### src/rtl/cpu_param.sv
// rtl/cpu_param.sv - parametrised multicycle lab CPU core with register file, shifter, ALU and control FSM
module cpu_param #(
  parameter int DATA_W    = 16,
  parameter bit FLAGS_ALL = 1'b0
) (
  input  logic              clk,
  input  logic              reset,
  input  logic              s,
  input  logic              load,
  input  logic [15:0]       in,
  output logic [DATA_W-1:0] out,
  output logic              N,
  output logic              V,
  output logic              Z,
  output logic              w,
  output logic              err
);

  localparam int MSB = DATA_W - 1;

  typedef enum logic [2:0] {
    st_wait,
    st_decode,
    st_get_a,
    st_get_b,
    st_alu,
    st_wr_reg,
    st_wr_imm
  } state_t;

  state_t            state;
  logic [15:0]       ir;
  logic [DATA_W-1:0] rf [8];
  logic [DATA_W-1:0] a;
  logic [DATA_W-1:0] b;

  logic [2:0]        opcode;
  logic [1:0]        op;
  logic [2:0]        rn;
  logic [2:0]        rd;
  logic [1:0]        sh;
  logic [2:0]        rm;
  logic              is_movi;
  logic              is_movs;
  logic              is_alu;
  logic              upd_flags;
  logic [DATA_W-1:0] imm_ext;
  logic [DATA_W-1:0] rm_sh;
  logic [DATA_W-1:0] alu_res;
  logic              alu_v;

  assign opcode    = ir[15:13];
  assign op        = ir[12:11];
  assign rn        = ir[10:8];
  assign rd        = ir[7:5];
  assign sh        = ir[4:3];
  assign rm        = ir[2:0];
  assign is_movi   = (opcode == 3'b110) && (op == 2'b10);
  assign is_movs   = (opcode == 3'b110) && (op == 2'b00);
  assign is_alu    = (opcode == 3'b101);
  // CMP always owns the flags; the other ALU ops only when FLAGS_ALL is set, MOVs never
  assign upd_flags = is_alu && ((op == 2'b01) || FLAGS_ALL);

  // Sign-extend imm8 to the full datapath width
  always_comb begin
    imm_ext      = {DATA_W{ir[7]}};
    imm_ext[7:0] = ir[7:0];
  end

  // B-operand shifter applied to the selected Rm register
  always_comb begin
    rm_sh = rf[rm];
    case (sh)
      2'b01:   rm_sh = {rf[rm][MSB-1:0], 1'b0};
      2'b10:   rm_sh = {1'b0, rf[rm][MSB:1]};
      2'b11:   rm_sh = {rf[rm][0], rf[rm][MSB:1]};
      default: rm_sh = rf[rm];
    endcase
  end

  // ALU on latched operands; MOV shifted reaches here with A cleared so A+B yields B
  always_comb begin
    alu_res = a + b;
    alu_v   = 1'b0;
    if (is_alu) begin
      case (op)
        2'b00: begin
          alu_res = a + b;
          alu_v   = (a[MSB] == b[MSB]) && (alu_res[MSB] != a[MSB]);
        end
        2'b01: begin
          alu_res = a - b;
          alu_v   = (a[MSB] != b[MSB]) && (alu_res[MSB] != a[MSB]);
        end
        2'b10:   alu_res = a & b;
        default: alu_res = ~b;
      endcase
    end
  end

  // Control FSM with registered outputs, IR, operand latches and register file
  always_ff @(posedge clk or negedge reset) begin
    if (!reset) begin
      state <= st_wait;
      w     <= 1'b1;
      out   <= '0;
      N     <= 1'b0;
      V     <= 1'b0;
      Z     <= 1'b0;
      err   <= 1'b0;
      ir    <= '0;
      a     <= '0;
      b     <= '0;
      for (int i = 0; i < 8; i++) rf[i] <= '0;
    end else begin
      case (state)
        st_wait: begin
          if (load) ir <= in;
          if (s) begin
            state <= st_decode;
            w     <= 1'b0;
            err   <= 1'b0;
          end
        end
        st_decode: begin
          a <= '0;
          if (is_movi) begin
            state <= st_wr_imm;
          end else if (is_movs || (is_alu && (op == 2'b11))) begin
            state <= st_get_b;
          end else if (is_alu) begin
            state <= st_get_a;
          end else begin
            state <= st_wait;
            w     <= 1'b1;
            err   <= 1'b1;
          end
        end
        st_get_a: begin
          a     <= rf[rn];
          state <= st_get_b;
        end
        st_get_b: begin
          b     <= rm_sh;
          state <= st_alu;
        end
        st_alu: begin
          out <= alu_res;
          if (upd_flags) begin
            Z <= (alu_res == '0);
            N <= alu_res[MSB];
            V <= alu_v;
          end
          if (is_alu && (op == 2'b01)) begin
            state <= st_wait;
            w     <= 1'b1;
          end else begin
            state <= st_wr_reg;
          end
        end
        st_wr_reg: begin
          rf[rd] <= out;
          state  <= st_wait;
          w      <= 1'b1;
        end
        st_wr_imm: begin
          rf[rn] <= imm_ext;
          state  <= st_wait;
          w      <= 1'b1;
        end
        default: begin
          state <= st_wait;
          w     <= 1'b1;
        end
      endcase
    end
  end

endmodule

### config.mk
export PLATFORM = asap7
export DESIGN_NAME = cpu_param
export DESIGN_NICKNAME = d
export VERILOG_FILES = /design/src/rtl/cpu_param.sv
export SDC_FILE = /design/constraint.sdc
export NUM_CORES = 1
export LEC_CHECK = 0
export ABC_AREA = 1
export BUFFER_PORTS_ARGS = -buffer_cell BUFx2_ASAP7_75t_R
export CORE_UTILIZATION = 64
export CORNER = BC
export DETAILED_ROUTE_END_ITERATION = 12
export PLACE_DENSITY = 0.84
export SLEW_MARGIN = 0
export SYNTH_ARGS = -nofsm -noshare
export SYNTH_HDL_FRONTEND = slang
export SYNTH_SLANG_ARGS = --single-unit
### constraint.sdc
# times in ps, capacitances in fF
create_clock -name clk -period 295 [get_ports clk]
set_input_delay 14.75 -clock clk [delete_from_list [all_inputs] [get_ports clk]]
set_output_delay 14.75 -clock clk [all_outputs]
set_load 0.5 [all_outputs]
==> qor.tcl <==
set qor(outcome) {finished clean}
set qor(holdPathStages) 7
set qor(r2r_setup_slack_ps) 16
set qor(startpoint_type) {register}
set qor(hold_class) {in -> reg}
set qor(layout_min_cycle_time_ps) 279
set qor(cts.sink_count) 200
set qor(cts.clk_slew.worst_paths_ps) 18
set qor(ys_types) 41
set qor(timing.final.hold_violations) 0
set qor(share_of_final_layout_standard_cells_stronger_than_drive_strength_1) 0.164
set qor(critical_path.reg2reg.endpoint) {out[15]$_DFFE_PN0P_}
set qor(critical_path_sink_type) {register}
set qor(die_width_um) 20.5
set qor(net_count_final) 2119
set qor(cts_max_path_buffers) 2
set qor(power-per-cell-area_nw_per_um2) 21400
set qor(synth_warnings) 1
set qor(ioPinCount) 41
set qor(cts_buffers) 17
set qor(place_worst_setup_slack_ps) 22.2
set qor(grt_pass1_vias) 16100
set qor(yosys_register_bits) 200
set qor(synth_top_cells_by_count) {AO21x1_ASAP7_75t_R (429), INVx1_ASAP7_75t_R (259), NOR2x1_ASAP7_75t_R (220), DFFASRHQNx1_ASAP7_75t_R (200), BUFx2_ASAP7_75t_R (94)}
set qor(gr-usage-all-layers) 0.158
set qor(min_delay_worst_endpoint) {state[0]$_DFFE_PN0P_}
set qor(synthDominantCellAreaShare) 0.347
set qor(wirelength_um) 5390
set qor(clock_tree.htree_level_count) 4
set qor(routed_via_count_divided_by_cell_count) 8.08
set qor(fillers) 1737
set qor(via_count) 18100
set qor(worstRegToRegCells) 11
set qor(grt_first_pass_wirelength_um) 8400
set qor(cts_setup_buffers) 0
set qor(dieArea_um2) 419
set qor(synthMostInstantiatedCell) {AO21x1_ASAP7_75t_R}
set qor(number_of_failing_setup_endpoints_in_the_final_timing_report) 0
set qor(die_y_um) 20.5
set qor(clock.fmax_mhz) 3580
set qor(detailed_place_hpwl_um) 3940
set qor(peakVddDrop_mv) 9.85
set qor(starting_density) 0.646
set qor(top_fanout_value_on_the_critical_path) 6
set qor(number_of_diodes_added_for_antenna_fixing) 0
set qor(ctsResizeCount) 0
set qor(synth-main-ff-cell) {DFFASRHQNx1_ASAP7_75t_R}
set qor(core-area_um2) 338
set qor(area_grow_syn2layout_pct) 11.6
set qor(sequential_share_of_the_synthesized_area) 0.347
set qor(startpoint) {b[3]$_DFFE_PN0P_}
set qor(io_buffer_count) 40
set qor(std_cell_rows) 68
set qor(drc) 0
set qor(final_max_slew_viol_count) 0
set qor(timing.final.crit_share) 0.946
set qor(synth.top_cells.by_area) {DFFASRHQNx1_ASAP7_75t_R (35%), AO21x1_ASAP7_75t_R (17%), NOR2x1_ASAP7_75t_R (8.8%), INVx1_ASAP7_75t_R (5.2%), AO22x1_ASAP7_75t_R (4.6%)}
set qor(initialDrtViolationCount) 500
set qor(cts_hold_buf) 71
set qor(rr_startpoint) {b[3]$_DFFE_PN0P_}
set qor(maxCapViolCount) 0
set qor(postSynthCellCount) 1805
set qor(total_standard_cell_area_after_synthesis_um2) 219
set qor(leakage_nw) 133
set qor(worstHoldStart) {s}
set qor(average_wire_length_per_cell_after_detail_routing_um) 2.40
set qor(synthDominantAreaCellType) {DFFASRHQNx1_ASAP7_75t_R}
set qor(setup_tns_ps) 0
set qor(postLayoutSetupSlackWorst_ps) 15.9
set qor(skew_ps) 6.93
set qor(worst-slew-pin-transition_ps) 135
set qor(clk-insertion-delay-late_ps) 68
set qor(globalRouteOverflowTotal) 0
set qor(worst-endpoint-arrival_ps) 329
set qor(synth.avg_cell_area_um2) 0.121
set qor(route.antenna.remaining_nets) 0
set qor(rsz0062_at_grt) {false}
set qor(share_of_flip_flops_with_an_asynchronous_set_or_reset_after_synthesis) 1.00
set qor(cts_root_buffer) {BUFx4_ASAP7_75t_R}
set qor(grt_max_degree) 65
set qor(max-slew-margin-rel) 0.577
set qor(required_time_of_the_critical_path_ps) 345
set qor(cts_tree) {done}
set qor(place.gp.congestion) 0.633
set qor(first_pass_iters) 4
set qor(setup.worst_path.class) {reg -> reg}
==> cells by family (layout without fill, tap and decap cells) <==
family | count (synthesis) | after routing | synth area share
flip-flops | 200 | 200 | 0.347
AND/OR/NAND/NOR | 469 | 469 | 0.197
XOR/XNOR | 24 | 24 | 0.0176
adder cells (fa/ha/maj) | 5 | 5 | 0.00367
other | 1 | 200 | 0.000200
AO/OA/AOI/OAI | 732 | 732 | 0.342
buffers and inverters | 374 | 480 | 0.0926
==> worst max-delay path by stage <==
stage | slack (ps) | depth (start not counted) | endpoint
6_report | 16 | 11 | out[15]$_DFFE_PN0P_
5_1_grt | 9 | 11 | out[15]$_DFFE_PN0P_
4_1_cts | 17 | 11 | out[15]$_DFFE_PN0P_
3_5_place_dp | 22 | 11 | N$_DFFE_PN0P_
3_3_place_gp | 27 | 11 | N$_DFFE_PN0P_
2_1_floorplan | 32 | 18 | Z$_DFFE_PN0P_
==> worst max-delay path, stage by stage (launching register included) <==
cell	delay [ps]
DFFASRHQNx1_ASAP7_75t_R	61
XOR2x2_ASAP7_75t_R	38
NOR2x1_ASAP7_75t_R	21
NAND2x2_ASAP7_75t_R	14
NOR2x2_ASAP7_75t_R	13
OAI21x1_ASAP7_75t_R	13
NAND2x1_ASAP7_75t_R	12
AO21x2_ASAP7_75t_R	23
XOR2x2_ASAP7_75t_R	25
AOI21x1_ASAP7_75t_R	9
OA21x2_ASAP7_75t_R	23
AOI21x1_ASAP7_75t_R	9
==> flip-flops by register name (all words and copies together), names as in the netlist <==
register  count
V             1
w             1
a            16
N             1
state         3
b            16
rf          128
Z             1
ir           16
out          16
err           1
==> layer usage <==
metal / routed length (µm) / share of wire / GRT usage / up-vias
M7: 0 / 0 / 0 / -
M6: 1 / 0.00019 / 0 / 0
M5: 192 / 0.036 / 0.0437 / 2
M4: 850 / 0.16 / 0.0376 / 181
M3: 2700 / 0.50 / 0.324 / 1726
M2: 1650 / 0.31 / 0.368 / 9709
M1: - / - / - / 6524
==> placed cells by master, fill, tap and decap left out, drive strengths merged, types with 4 or more instances in the layout <==
cell       count
AO21         430
INV          274
NOR2         223
BUF          203
DFFASRHQN    200
TIEHI        200
NAND2         78
AO22          76
AND2          65
OAI21         64
AND3          62
AOI21         59
AO32          57
OA21          20
XOR2          15
OR5           11
NAND3         11
XNOR2          9
AO221          8
AOI22          8
NOR3           7
OR4            4
AOI221         4
==> metrics by stage <==
step           total power, mW  hold WS, ps   util  cell area [µm²]  instances
2_1_floorplan             3.80        -11.0      -              227       2004
3_3_place_gp              4.20         29.3  0.689              233       2143
3_5_place_dp              4.25         28.8  0.689              233       2143
4_1_cts                   5.17         4.23  0.721              244       2246
5_1_grt                   5.37         4.04  0.721              244       2246
6_report                  5.23         6.81  0.721              244       2246
==> area by class of cell <==
type / instances / area (µm²) / area share
Clock buffer: 20 / 4.01 / 0.0164
Inverter: 265 / 11.7 / 0.0481
Multi-Input combinational cell: 1230 / 122 / 0.502
Timing Repair Buffer: 183 / 15.3 / 0.0627
Sequential cell: 200 / 75.8 / 0.311
Tap cell: 136 / 3.97 / 0.0163
Tie cell: 200 / 8.75 / 0.0359
Clock inverter: 12 / 1.88 / 0.00771
==> power by group <==
group / switching, mW / total [mW] / leakage [nW] / internal [mW]
Sequential: 0.195 / 1.11 / 20.4 / 0.917
Combinational: 2.00 / 3.28 / 108 / 1.28
Clock: 0.426 / 0.840 / 4.81 / 0.414
Power figures use the tool's default switching activity.
